Note: the PDK is modified. The flow below ran on ASAP7 with modified .lib files, in which the cells' delays, pin capacitances and power were randomly rescaled. The results are therefore not those of the original ASAP7. The other PDK files (.lef, .gds, wire RC) are unchanged.

File: src/rtl/issue_replay_buffer.sv
// Issue replay buffer: circular IF->ID queue presenting the oldest three entries and replaying rejected ways.
// Optional same-cycle bypass from empty is enabled by defining REPLAY_BUFFER_BYPASS_EN.
package issue_replay_buffer_pkg;
  typedef struct packed {
    logic        valid;
    logic [31:0] inst;
    logic [31:0] pc;
    logic [31:0] npc;
  } IF_ID_PACKET;
endpackage

module issue_replay_buffer
  import issue_replay_buffer_pkg::*;
#(
  parameter int DEPTH = 8
) (
  input  logic                      clock,
  input  logic                      reset,
  input  IF_ID_PACKET               if_packet_0,
  input  IF_ID_PACKET               if_packet_1,
  input  IF_ID_PACKET               if_packet_2,
  input  logic [1:0]                rollback,
  input  logic                      stall,
  input  logic                      squash,
  output logic                      fetch_ready,
  output IF_ID_PACKET               id_packet_out_0,
  output IF_ID_PACKET               id_packet_out_1,
  output IF_ID_PACKET               id_packet_out_2,
  output logic [$clog2(DEPTH):0]    occupancy
);

  localparam int PTR_W = $clog2(DEPTH);
  localparam int CNT_W = PTR_W + 1;

  IF_ID_PACKET            r_mem [DEPTH];
  logic [PTR_W-1:0]       r_head;
  logic [PTR_W-1:0]       r_tail;
  logic [CNT_W-1:0]       r_occ;

  IF_ID_PACKET            w_in      [3];
  IF_ID_PACKET            w_out     [3];
  IF_ID_PACKET            w_wr_data [3];
  logic [PTR_W-1:0]       w_rd_idx  [3];
  logic [1:0]             w_in_cnt;
  logic [1:0]             w_out_cnt;
  logic [1:0]             w_accept;
  logic [1:0]             w_deq;
  logic [1:0]             w_enq;
  logic [1:0]             w_wr_base;
  logic                   w_bypass;

  // A rollback larger than the presented count rejects everything.
  function automatic logic [1:0] accept_cnt(input logic [1:0] cnt, input logic [1:0] rb);
    logic [1:0] room;
    room = 2'd3 - rb;
    if (rb > cnt) return 2'd0;
    return (cnt < room) ? cnt : room;
  endfunction

  assign w_in[0] = if_packet_0;
  assign w_in[1] = if_packet_1;
  assign w_in[2] = if_packet_2;

  always_comb begin
    w_in_cnt = 2'd0;
    if (if_packet_0.valid) begin
      w_in_cnt = 2'd1;
      if (if_packet_1.valid) begin
        w_in_cnt = 2'd2;
        if (if_packet_2.valid) w_in_cnt = 2'd3;
      end
    end
  end

  assign w_out_cnt   = (r_occ >= CNT_W'(3)) ? 2'd3 : r_occ[1:0];
  assign fetch_ready = (r_occ <= CNT_W'(DEPTH - 3));
  assign occupancy   = r_occ;

`ifdef REPLAY_BUFFER_BYPASS_EN
  assign w_bypass = (r_occ == '0) && !squash && !reset;
`else
  assign w_bypass = 1'b0;
`endif

  always_comb begin
    w_accept  = accept_cnt(w_bypass ? w_in_cnt : w_out_cnt, rollback);
    w_deq     = 2'd0;
    w_enq     = 2'd0;
    w_wr_base = 2'd0;
    if (!squash) begin
      if (w_bypass) begin
        // Accepted ways went straight to ID; only the remainder is stored.
        w_wr_base = stall ? 2'd0 : w_accept;
        w_enq     = w_in_cnt - w_wr_base;
      end else begin
        if (fetch_ready) w_enq = w_in_cnt;
        if (!stall)      w_deq = w_accept;
      end
    end
  end

  for (genvar gi = 0; gi < 3; gi++) begin : g_way
    logic [2:0] w_src_idx;
    assign w_src_idx = {1'b0, w_wr_base} + 3'(gi);
    assign w_rd_idx[gi] = r_head + PTR_W'(gi);

    always_comb begin
      case (w_src_idx)
        3'd0:    w_wr_data[gi] = w_in[0];
        3'd1:    w_wr_data[gi] = w_in[1];
        3'd2:    w_wr_data[gi] = w_in[2];
        default: w_wr_data[gi] = '0;
      endcase
    end

    always_comb begin
      w_out[gi] = '0;
      if (w_bypass) begin
        if (w_in[gi].valid) w_out[gi] = w_in[gi];
      end else if (r_occ > CNT_W'(gi)) begin
        w_out[gi]       = r_mem[w_rd_idx[gi]];
        w_out[gi].valid = 1'b1;
      end
    end
  end

  assign id_packet_out_0 = w_out[0];
  assign id_packet_out_1 = w_out[1];
  assign id_packet_out_2 = w_out[2];

  always_ff @(posedge clock) begin
    for (int j = 0; j < 3; j++) begin
      if (w_enq > 2'(j)) r_mem[r_tail + PTR_W'(j)] <= w_wr_data[j];
    end
  end

  always_ff @(posedge clock or posedge reset) begin
    if (reset) begin
      r_head <= '0;
      r_tail <= '0;
      r_occ  <= '0;
    end else if (squash) begin
      r_head <= '0;
      r_tail <= '0;
      r_occ  <= '0;
    end else begin
      r_head <= r_head + PTR_W'(w_deq);
      r_tail <= r_tail + PTR_W'(w_enq);
      r_occ  <= r_occ + CNT_W'(w_enq) - CNT_W'(w_deq);
    end
  end

endmodule

File: config.mk
export PLATFORM = asap7
export DESIGN_NAME = issue_replay_buffer
export DESIGN_NICKNAME = d
export VERILOG_FILES = /design/src/rtl/issue_replay_buffer.sv
export SDC_FILE = /design/constraint.sdc
export NUM_CORES = 2
export LEC_CHECK = 0
export ABC_AREA = 1
export BC_NLDM_LIB_FILES = /design/modified/asap7sc7p5t_AO_RVT_FF_nldm_211120.lib /design/modified/asap7sc7p5t_INVBUF_RVT_FF_nldm_220122.lib /design/modified/asap7sc7p5t_OA_RVT_FF_nldm_211120.lib /design/modified/asap7sc7p5t_SIMPLE_RVT_FF_nldm_211120.lib /design/modified/asap7sc7p5t_SEQ_RVT_FF_nldm_220123.lib
export BUFFER_PORTS_ARGS = -buffer_cell BUFx2_ASAP7_75t_R
export CAP_MARGIN = 15
export CORE_ASPECT_RATIO = 1.4
export CORE_UTILIZATION = 45
export CORNER = BC
export CTS_CLUSTER_SIZE = 25
export DETAILED_ROUTE_END_ITERATION = 10
export PLACE_DENSITY = 0.64
export SKIP_CTS_REPAIR_TIMING = 1
export SYNTH_ARGS = -nofsm -noshare
export SYNTH_HDL_FRONTEND = slang
export SYNTH_SLANG_ARGS = --single-unit
File: constraint.sdc
# times in ps, capacitances in fF
create_clock -name clock -period 420 [get_ports clock]
set_input_delay 0 -clock clock [delete_from_list [all_inputs] [get_ports clock]]
set_output_delay 0 -clock clock [all_outputs]
set_load 5 [all_outputs]
File: asap7_excerpts/config.mk
# Excerpt of asap7/config.mk
# A value set with ?= is a default, which the design's own settings replace.
export DONT_USE_CELLS          = *x1p*_ASAP7* *xp*_ASAP7*
export DONT_USE_CELLS          += SDF* ICG*
export MIN_ROUTING_LAYER       ?= M2
export MIN_CLK_ROUTING_LAYER   ?= M4
export MAX_ROUTING_LAYER       ?= M7
File: asap7_excerpts/tech.lef
# Excerpt of asap7/lef/asap7_tech_1x_201209.lef
LAYER M2
  TYPE ROUTING ;
  DIRECTION HORIZONTAL ;
  WIDTH 0.018 ;
  PITCH 0.045 0.036 ;
END M2
LAYER M3
  TYPE ROUTING ;
  DIRECTION VERTICAL ;
  PITCH 0.036 ;
  WIDTH 0.018 ;
END M3
LAYER M4
  TYPE ROUTING ;
  DIRECTION HORIZONTAL ;
  PITCH 0.048 ;
  WIDTH 0.024 ;
END M4
LAYER M5
  TYPE ROUTING ;
  DIRECTION VERTICAL ;
  PITCH 0.048 ;
  WIDTH 0.024 ;
END M5
LAYER M6
  TYPE ROUTING ;
  DIRECTION HORIZONTAL ;
  PITCH 0.064 ;
  WIDTH 0.032 ;
END M6
LAYER M7
  TYPE ROUTING ;
  DIRECTION VERTICAL ;
  PITCH 0.064 ;
  WIDTH 0.032 ;
  TYPE ROUTING ;
  DIRECTION VERTICAL ;
END M7
# Excerpt of asap7/lef/asap7sc7p5t_28_R_1x_220121a.lef
SITE asap7sc7p5t
  CLASS CORE ;
  SIZE 0.054 BY 0.270 ;
END asap7sc7p5t
File: asap7_excerpts/setRC.tcl
# Excerpt of asap7/setRC.tcl
# Resistance in kohm and capacitance in fF, per um of wire. Final timing uses extracted values instead.
set_layer_rc -layer M2 -resistance 4.62311E-02 -capacitance 1.84542E-01
set_layer_rc -layer M3 -resistance 3.63251E-02 -capacitance 1.53955E-01
set_layer_rc -layer M4 -resistance 2.03083E-02 -capacitance 1.89434E-01
set_layer_rc -layer M5 -resistance 1.93005E-02 -capacitance 1.71593E-01
set_layer_rc -layer M6 -resistance 1.18619E-02 -capacitance 1.76146E-01
set_layer_rc -layer M7 -resistance 1.25311E-02 -capacitance 1.47030E-01
set_wire_rc -signal -resistance 3.23151E-02 -capacitance 1.73323E-01
set_wire_rc -clock -resistance 5.13971E-02 -capacitance 1.44549E-01
File: asap7_excerpts/modified/cells.lib
/* modified .lib: these are not the original PDK's values */
/* An excerpt, not the whole library; the values are the modified ones that the flow read. Cells:
   for some kinds of gate, the type with the most instances after synthesis. Some cells of the worst
   setup path after synthesis are included. Delay tables are given for some arcs of that path, cut
   to the rows and columns near its slews and loads. Where several tables fit an arc's edges, the
   slowest sets its delay; tables that set no delay on this path are left out. Further tables are
   examples, with their first few index points only. Units and nominal conditions, the same in each
   file, are given once. Other cells, attributes and tables are omitted. */
/* /design/modified/asap7sc7p5t_AO_RVT_FF_nldm_211120.lib (modified) */
library (asap7sc7p5t_AO_RVT_FF_nldm_211120) {
  delay_model : table_lookup;
  capacitive_load_unit (1,ff);
  leakage_power_unit : "1pW";
  time_unit : "1ps";
  voltage_unit : "1V";
  nom_voltage : 0.77;
  lu_table_template (delay_template_7x7_x1) {
    variable_1 : input_net_transition;
    variable_2 : total_output_net_capacitance;
  }
  cell (AO21x1_ASAP7_75t_R) {
    area : 0.08748;
    leakage_power () {
      value : 128.764;
    }
    pin (Y) {
      direction : output;
      function : "(A1 * A2) + (B)";
      timing () {
        related_pin : "A1";
        timing_sense : positive_unate;
        timing_type : combinational;
        cell_rise (delay_template_7x7_x1) {
          index_1 ("5, 10, 20");
          index_2 ("0.72, 1.44, 2.88");
          values ( \
            "11.6902, 13.8468, 17.7096", \
            "12.5226, 14.6827, 18.5404", \
            "13.9008, 16.1004, 19.9991" \
          );
        }
      }
    }
    pin (A1) {
      direction : input;
      capacitance : 0.613808;
    }
    pin (A2) {
      direction : input;
      capacitance : 0.627831;
    }
    pin (B) {
      direction : input;
      capacitance : 0.628118;
    }
  }
}
/* /design/modified/asap7sc7p5t_INVBUF_RVT_FF_nldm_220122.lib (modified) */
library (asap7sc7p5t_INVBUF_RVT_FF_nldm_211120) {
  lu_table_template (delay_template_7x7_x1) {
    variable_1 : input_net_transition;
    variable_2 : total_output_net_capacitance;
  }
  cell (BUFx2_ASAP7_75t_R) {
    area : 0.0729;
    leakage_power () {
      value : 93.0671;
    }
    pin (Y) {
      direction : output;
      function : "A";
      timing () {
        related_pin : "A";
        timing_sense : positive_unate;
        timing_type : combinational;
        cell_fall (delay_template_7x7_x1) {
          index_1 ("10, 20, 40, 80");
          index_2 ("1.44, 2.88, 5.76, 11.52, 23.04");
          values ( \
            "13.3794, 15.3481, 18.7179, 24.8944, 36.8859", \
            "16.1612, 18.1377, 21.5098, 27.6487, 39.6337", \
            "20.3927, 22.4843, 25.9714, 32.191, 44.1913", \
            "26.2853, 28.5404, 32.1236, 38.5154, 50.4837" \
          );
        }
      }
    }
    pin (A) {
      direction : input;
      capacitance : 0.727073;
    }
  }
  cell (INVx1_ASAP7_75t_R) {
    area : 0.04374;
    leakage_power () {
      value : 42.4011;
    }
    pin (Y) {
      direction : output;
      function : "!A";
      timing () {
        related_pin : "A";
        timing_sense : negative_unate;
        timing_type : combinational;
        cell_rise (delay_template_7x7_x1) {
          index_1 ("5, 10");
          index_2 ("0.72, 1.44, 2.88");
          values ( \
            "4.47881, 6.18182, 9.51658", \
            "5.75337, 7.632, 10.9517" \
          );
        }
      }
    }
    pin (A) {
      direction : input;
      capacitance : 0.888831;
    }
  }
}
/* /design/modified/asap7sc7p5t_OA_RVT_FF_nldm_211120.lib (modified) */
library (asap7sc7p5t_OA_RVT_FF_nldm_211120) {
  lu_table_template (delay_template_7x7_x1) {
    variable_1 : input_net_transition;
    variable_2 : total_output_net_capacitance;
  }
  power_lut_template (power_template_7x7_x1) {
    variable_1 : input_transition_time;
    variable_2 : total_output_net_capacitance;
  }
  cell (OA21x2_ASAP7_75t_R) {
    area : 0.10206;
    leakage_power () {
      value : 124.313;
    }
    pin (Y) {
      direction : output;
      function : "(A1 * B) + (A2 * B)";
      internal_power () {
        related_pin : "B";
        when : "(!A1 * A2)";
        rise_power (power_template_7x7_x1) {
          index_1 ("5, 10");
          index_2 ("1.44, 2.88, 5.76");
          values ( \
            "0.340494, 0.356251, 0.37381", \
            "0.331242, 0.345953, 0.364446" \
          );
        }
      }
    }
    pin (A1) {
      direction : input;
      capacitance : 0.797681;
    }
    pin (A2) {
      direction : input;
      capacitance : 0.836552;
    }
    pin (B) {
      direction : input;
      capacitance : 0.820854;
    }
  }
  cell (OAI21x1_ASAP7_75t_R) {
    area : 0.11664;
    pin (Y) {
      direction : output;
      function : "(!A1 * !A2) + (!B)";
      timing () {
        related_pin : "B";
        timing_sense : negative_unate;
        timing_type : combinational;
        when : "(!A1 * A2)";
        cell_rise (delay_template_7x7_x1) {
          index_1 ("40, 80");
          index_2 ("0.72, 1.44");
          values ( \
            "6.21784, 7.741", \
            "8.32091, 10.3216" \
          );
        }
      }
    }
    pin (A1) {
      direction : input;
      capacitance : 1.59858;
    }
    pin (A2) {
      direction : input;
      capacitance : 1.39181;
    }
    pin (B) {
      direction : input;
      capacitance : 1.77877;
    }
  }
}
/* /design/modified/asap7sc7p5t_SIMPLE_RVT_FF_nldm_211120.lib (modified) */
library (asap7sc7p5t_SIMPLE_RVT_FF_nldm_250407) {
  lu_table_template (delay_template_7x7) {
    variable_1 : input_net_transition;
    variable_2 : total_output_net_capacitance;
  }
  power_lut_template (power_template_7x7) {
    variable_1 : input_transition_time;
    variable_2 : total_output_net_capacitance;
  }
  cell (AND2x2_ASAP7_75t_R) {
    area : 0.08748;
    cell_leakage_power : 87.7339;
    leakage_power () {
      value : 87.7339;
    }
    pin (Y) {
      direction : output;
      function : "(A * B)";
      timing () {
        related_pin : "A";
        timing_sense : positive_unate;
        timing_type : combinational;
        cell_rise (delay_template_7x7) {
          index_1 ("5, 10");
          index_2 ("1.44, 2.88, 5.76");
          values ( \
            "12.6074, 14.7662, 18.4901", \
            "13.4489, 15.6056, 19.3246" \
          );
        }
      }
    }
    pin (A) {
      direction : input;
      capacitance : 0.661667;
    }
    pin (B) {
      direction : input;
      capacitance : 0.675103;
    }
  }
  cell (FAx1_ASAP7_75t_R) {
    area : 0.20412;
    cell_leakage_power : 231.234;
    leakage_power () {
      value : 231.234;
    }
    pin (CON) {
      direction : output;
      function : "(!A * !B) + (!A * !CI) + (!B * !CI)";
      timing () {
        related_pin : "B";
        timing_sense : negative_unate;
        timing_type : combinational;
        when : "(!A * CI)";
        cell_rise (delay_template_7x7) {
          index_1 ("20, 40");
          index_2 ("2.88, 5.76");
          values ( \
            "20.6004, 30.5661", \
            "24.7841, 34.7851" \
          );
        }
      }
    }
    pin (SN) {
      direction : output;
      function : "(A * B * !CI) + (A * !B * CI) + (!A * B * CI) + (!A * !B * !CI)";
    }
    pin (A) {
      direction : input;
      capacitance : 1.96155;
    }
    pin (B) {
      direction : input;
      capacitance : 2.1523;
    }
    pin (CI) {
      direction : input;
      capacitance : 1.58524;
    }
  }
  cell (NAND2x1_ASAP7_75t_R) {
    area : 0.08748;
    cell_leakage_power : 71.5623;
    leakage_power () {
      value : 71.5623;
    }
    pin (Y) {
      direction : output;
      function : "(!A) + (!B)";
      internal_power () {
        related_pin : "B";
        rise_power (power_template_7x7) {
          index_1 ("5, 10, 20");
          index_2 ("0.72, 1.44");
          values ( \
            "0.207194, 0.22653", \
            "0.188973, 0.205749", \
            "0.182531, 0.192567" \
          );
        }
      }
    }
    pin (A) {
      direction : input;
      capacitance : 1.0574;
    }
    pin (B) {
      direction : input;
      capacitance : 1.05894;
    }
  }
  cell (NAND3x1_ASAP7_75t_R) {
    area : 0.16038;
    pin (Y) {
      direction : output;
      function : "(!A) + (!B) + (!C)";
      timing () {
        related_pin : "B";
        timing_sense : negative_unate;
        timing_type : combinational;
        cell_rise (delay_template_7x7) {
          index_1 ("5, 10");
          index_2 ("2.88, 5.76, 11.52");
          values ( \
            "10.6871, 16.0875, 26.7757", \
            "11.8122, 17.2507, 27.9671" \
          );
        }
      }
    }
    pin (A) {
      direction : input;
      capacitance : 1.39227;
    }
    pin (B) {
      direction : input;
      capacitance : 1.35432;
    }
    pin (C) {
      direction : input;
      capacitance : 1.30674;
    }
  }
  cell (NOR2x1_ASAP7_75t_R) {
    area : 0.08748;
    cell_leakage_power : 46.3316;
    leakage_power () {
      value : 46.3316;
    }
    pin (Y) {
      direction : output;
      function : "(!A * !B)";
      timing () {
        related_pin : "B";
        timing_sense : negative_unate;
        timing_type : combinational;
        cell_fall (delay_template_7x7) {
          index_1 ("20, 40");
          index_2 ("0.72, 1.44, 2.88, 5.76");
          values ( \
            "10.3961, 13.4833, 18.4202, 26.5633", \
            "13.1171, 17.1299, 23.6087, 33.6938" \
          );
        }
      }
    }
    pin (A) {
      direction : input;
      capacitance : 0.958707;
    }
    pin (B) {
      direction : input;
      capacitance : 0.971687;
    }
  }
  cell (OR3x1_ASAP7_75t_R) {
    area : 0.08748;
    cell_leakage_power : 83.7277;
    leakage_power () {
      value : 83.7277;
    }
    pin (Y) {
      direction : output;
      function : "(A) + (B) + (C)";
      timing () {
        related_pin : "A";
        timing_sense : positive_unate;
        timing_type : combinational;
        cell_rise (delay_template_7x7) {
          index_1 ("5, 10, 20");
          index_2 ("0.72, 1.44, 2.88");
          values ( \
            "6.98987, 8.44627, 11.1761", \
            "7.97454, 9.43278, 12.1678", \
            "9.31952, 10.7988, 13.5712" \
          );
        }
      }
    }
    pin (A) {
      direction : input;
      capacitance : 0.634084;
    }
    pin (B) {
      direction : input;
      capacitance : 0.594791;
    }
    pin (C) {
      direction : input;
      capacitance : 0.62688;
    }
  }
  cell (TIEHIx1_ASAP7_75t_R) {
    area : 0.04374;
    cell_leakage_power : 0.700525;
    leakage_power () {
      value : 0.700525;
    }
    pin (H) {
      direction : output;
      function : "1";
    }
  }
}
/* /design/modified/asap7sc7p5t_SEQ_RVT_FF_nldm_220123.lib (modified) */
library (asap7sc7p5t_SEQ_RVT_FF_nldm_220123) {
  lu_table_template (delay_template_7x7) {
    variable_1 : input_net_transition;
    variable_2 : total_output_net_capacitance;
  }
  power_lut_template (passive_power_template_7x1) {
    variable_1 : input_transition_time;
  }
  cell (DFFASRHQNx1_ASAP7_75t_R) {
    area : 0.37908;
    pin (QN) {
      direction : output;
      function : "IQN";
      timing () {
        related_pin : "CLK";
        timing_sense : non_unate;
        timing_type : rising_edge;
        cell_fall (delay_template_7x7) {
          index_1 ("5, 10");
          index_2 ("0.72, 1.44, 2.88");
          values ( \
            "26.2961, 29.1173, 33.6648", \
            "27.3993, 30.2241, 34.772" \
          );
        }
      }
    }
    pin (CLK) {
      direction : input;
      capacitance : 0.442774;
    }
    pin (D) {
      direction : input;
      capacitance : 0.548618;
    }
    pin (RESETN) {
      direction : input;
      capacitance : 0.70656;
    }
    pin (SETN) {
      direction : input;
      capacitance : 1.02472;
    }
    ff (IQN,IQNN) {
      clear : "!SETN";
      clocked_on : "CLK";
      next_state : "!D";
      preset : "!RESETN";
    }
  }
  cell (DFFHQNx1_ASAP7_75t_R) {
    area : 0.2916;
    leakage_power () {
      value : 213.991;
    }
    pin (QN) {
      direction : output;
      function : "IQN";
    }
    pin (CLK) {
      direction : input;
      capacitance : 0.459369;
      internal_power () {
        when : "(!D * !QN)";
        fall_power (passive_power_template_7x1) {
          index_1 ("5, 10, 20");
          values ( \
            "0.788333, 0.78197, 0.776306" \
          );
        }
      }
    }
    pin (D) {
      direction : input;
      capacitance : 0.546788;
    }
    ff (IQN,IQNN) {
      clocked_on : "CLK";
      next_state : "!D";
    }
  }
}
Results with the modified .lib:
* The excerpt's cells in the synthesized netlist *
cells by type
  library cell      number  total area (µm²)
  NAND2x1           1,643   143.730
  OA21x2            1,486   151.661
  INVx1             901     39.410
  BUFx2             890     64.881
  AO21x1            801     70.071
  OAI21x1           798     93.079
  DFFHQNx1          768     223.949
  NOR2x1            695     60.799
  AND2x2            211     18.458
  OR3x1             188     16.446
  NAND3x1           141     22.614
  DFFASRHQNx1       10      3.791
  FAx1              3       0.612
  TIEHIx1           1       0.044
  other types (21)  1,120   128.668
  total             9,656   1,038.213

* Slew, load and delay along the worst setup path after synthesis *
No wires, ideal clock.

launch
  path kind = register -> register
  launch clock arrival = 0.0 ps

arcs
  library cell  pins     edge in and out  input transition (ps)  fanout  load capacitance (fF)  arc delay (ps)
  DFFASRHQNx1   CLK->QN  rise->fall       0.0                    1       1.68                   28.8
  BUFx6f        A->Y     fall->fall       14.6                   7       7.97                   15.5
  OA21x2        A2->Y    fall->fall       9.2                    1       1.68                   11.6
  BUFx6f        A->Y     fall->fall       5.7                    4       8.65                   13.3
  NAND3x1       B->Y     fall->rise       9.6                    4       4.12                   14.1
  NOR2x1        B->Y     rise->fall       24.2                   2       3.11                   20.2
  FAx1          B->CON   fall->rise       28.2                   3       2.92                   22.4
  NOR2x1        B->Y     rise->fall       33.4                   1       0.73                   12.3
  BUFx2         A->Y     fall->fall       13.7                   7       5.25                   19.2
  BUFx2         A->Y     fall->fall       14.4                   10      13.58                  28.2
  BUFx2         A->Y     fall->fall       32.2                   10      17.79                  37.0
  OAI21x1       B->Y     fall->rise       41.6                   1       0.84                   6.6
  OA21x2        A2->Y    rise->rise       9.5                    1       0.55                   9.4

at the end point
  arrival = 238.4 ps
  required time = 409.4 ps
  path slack = 170.9 ps

Results with the modified .lib:
==> qor.txt <==
Area grow syn2layout = 18.1%
R2R setup slack = 15 ps
Ant diodes = 0
Critical Path End Type = flip-flop
Post-synthesis async set-or-reset flop share = 1.29%
Antenna-violating nets left = 0
Worst hold slack = -38.8 ps
Total iterations of the first detailed-routing run = 6
Leakage power = 0.943 uW
Required @ worst endpoint = 484 ps
Number of port buffers = 592
First-pass GRT wire length = 51200 um
Max-slew headroom = -21.2%
TritonCTS clock tree = done
Seq cells post-synth = 778
RSZ-0062 raised after global routing = false
Drt total wl = 38800 um
GRT Total Usage = 17.0%
Final setup skew = 12.0 ps
Hold Path Class = in2reg
XOR/XNOR Fraction of Synth Area = 0%
Synthesized area = 0.00104 mm2
Mapped Cells = 9656
Final Util = 53.3%
# Max-Cap Violations = 0
H-tree depth = 2
Adder-cell share of the synthesized area = 0.0590%
Dpl cell area = 0.00106 mm2
GR Overflow Total = 0
Status = finished, violations left
Reg-to-Reg Start = occupancy[2]
Finished Cell Area = 0.00123 mm2
Via/cell ratio = 8.33
Synth cell types = 35
Total power per unit cell area = 18400 mW/mm2
Combinational family with the most area after synthesis = compound AO/OA/AOI/OAI gates
Crit path capture = r_mem[4][61]
Endpoints failing hold = 273
Setup ws final = 14.6 ps
Post-synth top flop = DFFHQNx1
Min Tclk post-route = 405 ps
Hold Path Stages = 4
Arrival @ worst endpoint = 470 ps
Via count = 102000
Starting Density = 45.2%
Design Power = 22500 uW
Synth Area per Inst = 0.108 um2
Clock Path Buffers = 3
Core box area = 0.00230 mm2
Top Ports = 593
Pin count of the biggest net entering global routing = 180
Crit Path Category = reg2reg
Worst Setup SP = occupancy[2]
Tcrit/Tclk final = 96.5%
Max Fanout on Critical Path = 55
Vias in the first global route = 78900
Row count = 210
Final layout net count = 11900
Share of layout cells above drive strength 1 = 41.1%
Worst-path clk slew = 15 ps
RD Place Congestion = 0.600
RR Endpoint = r_mem[4][61]
Die width = 42.6 um
Filler cells = 12500
Failing checks = hold timing, slew limit
DR DRC count = 0
Sequential-to-total area share from yosys stat = 21.9%
Number of synthesis warnings = 1
Setup crit start kind = flip-flop
DIE HEIGHT = 58.8 um
Fmax = 2470 MHz
Root buffer cell = BUFx16f
Num CTS Buffers = 38
Slew Limit Fails = 63
Routed len/inst = 3.19 um
Post-synthesis compound-gate area fraction = 38.5%
Final setup violation count = 0
Reg2reg path depth = 11
Worst skew pair latency = 73 ps
CTS Sinks = 778
Measured slew at the worst slew-check pin = 388 ps
Max VDD drop = 9.78 mV
Setup TNS after final layout = 0 ps
Area share of and/or/nand/nor cells after synthesis = 28.8%
Detailed Route Iter0 Violations = 1922
Die ar. = 0.00251 mm2
HPWL Detailed = 23900 um
Worst slack, placed = 8.87 ps
layer usage:
metal / track usage (%) / vias to the layer above / wire length (um)
M7: 0.113 / - / 35
M6: 0.00247 / 12 / 28
M5: 5.01 / 37 / 1850
M4: 4.52 / 1224 / 5420
M3: 35.9 / 9021 / 19400
M2: 37.0 / 54900 / 12100
M1: - / 36400 / -
worst max-delay path: stages, from the launching register on:
cell and delay (ps):
DFFASRHQNx1 51, OA21x2 20, NAND2x2 12, BUFx3 35
OR4x2 56, INVx2 20, NOR2x2 22, BUFx6f 20
BUFx24 28, NAND2x1 28, OAI21x1 7, BUFx2 15
cell type report:
cell class	instances	area, um2	area share (%)
multi-input combinational	7013	701	57.2
sequential	778	228	18.6
timing repair buffer	2891	222	18.1
inverter	909	40.4	3.29
clock buffer	51	18.3	1.49
tap	526	15.3	1.25
clock inverter	6	0.612	0.0500
tie	10	0.437	0.0357
synth_stat cells (39+ instances only):
master | count | area share [%]
AND3x1 | 100 | 0.84
AO22x1 | 271 | 3.4
OR2x2 | 43 | 0.36
BUFx3 | 56 | 0.47
AND2x2 | 211 | 1.8
NAND3x1 | 141 | 2.2
NAND2x1 | 1643 | 14
DFFHQNx1 | 768 | 22
AOI21x1 | 215 | 2.4
OA211x2 | 56 | 0.63
INVx1 | 901 | 3.8
OA21x2 | 1486 | 15
AO21x1 | 801 | 6.7
OAI21x1 | 798 | 9.0
OR5x1 | 98 | 1.1
OR4x1 | 121 | 1.2
BUFx2 | 890 | 6.2
OR3x1 | 188 | 1.6
NOR2x1 | 695 | 5.9
AO221x1 | 39 | 0.55
AO32x1 | 76 | 0.85
worst min path at each step:
stage	slack, ps	endpoint	startpoint
4_1_cts	-75	occupancy[3]	reset
5_1_grt	-44	r_mem[3][6]	if_packet_1[6]
6_report	-39	r_mem[3][6]	if_packet_1[6]
3_3_place_gp	16	occupancy[0]	reset
3_5_place_dp	16	occupancy[3]	reset
2_1_floorplan	2	occupancy[0]	reset
cell usage in the layout (no fill, tap or decap), types with 215 or more instances in the layout:
cell type  synthesis  layout
AOI21x1          215     215
AO22x1           271     271
AO21x1           801     800
NOR2x1           695     691
BUFx2            890    2629
OAI21x1          798     798
NAND2x1         1643    1636
OA21x2          1486    1486
DFFHQNx1         768     768
INVx1            901     889
power by group:
part / switching (uW) / total, uW / internal [uW]
Sequential: 858 / 5910 / 5050
Combinational: 6550 / 13800 / 7290
Clock: 1050 / 2790 / 1740
flip-flops by register name (all words and copies together) (netlist names):
signal     cells
occupancy      4
r_head         3
r_mem        768
r_tail         3
kinds of logic after synthesis:
kind of cell	count (synthesis)
adders and majority gates	3
AOI/OAI and AO/OA	3764
DFF	778
other	1
and+or+nand+nor	3245
buffers and inverters	1865
through the flow:
step                      hold slack (ps)  cells
after floorplan                      2.30   9665
after global placement               16.0  10100
after detailed placement             16.2  10100
after CTS                           -74.9  10100
after global routing                -43.8  12200
final                               -38.8  12200
(Power assumes the default switching activity.)
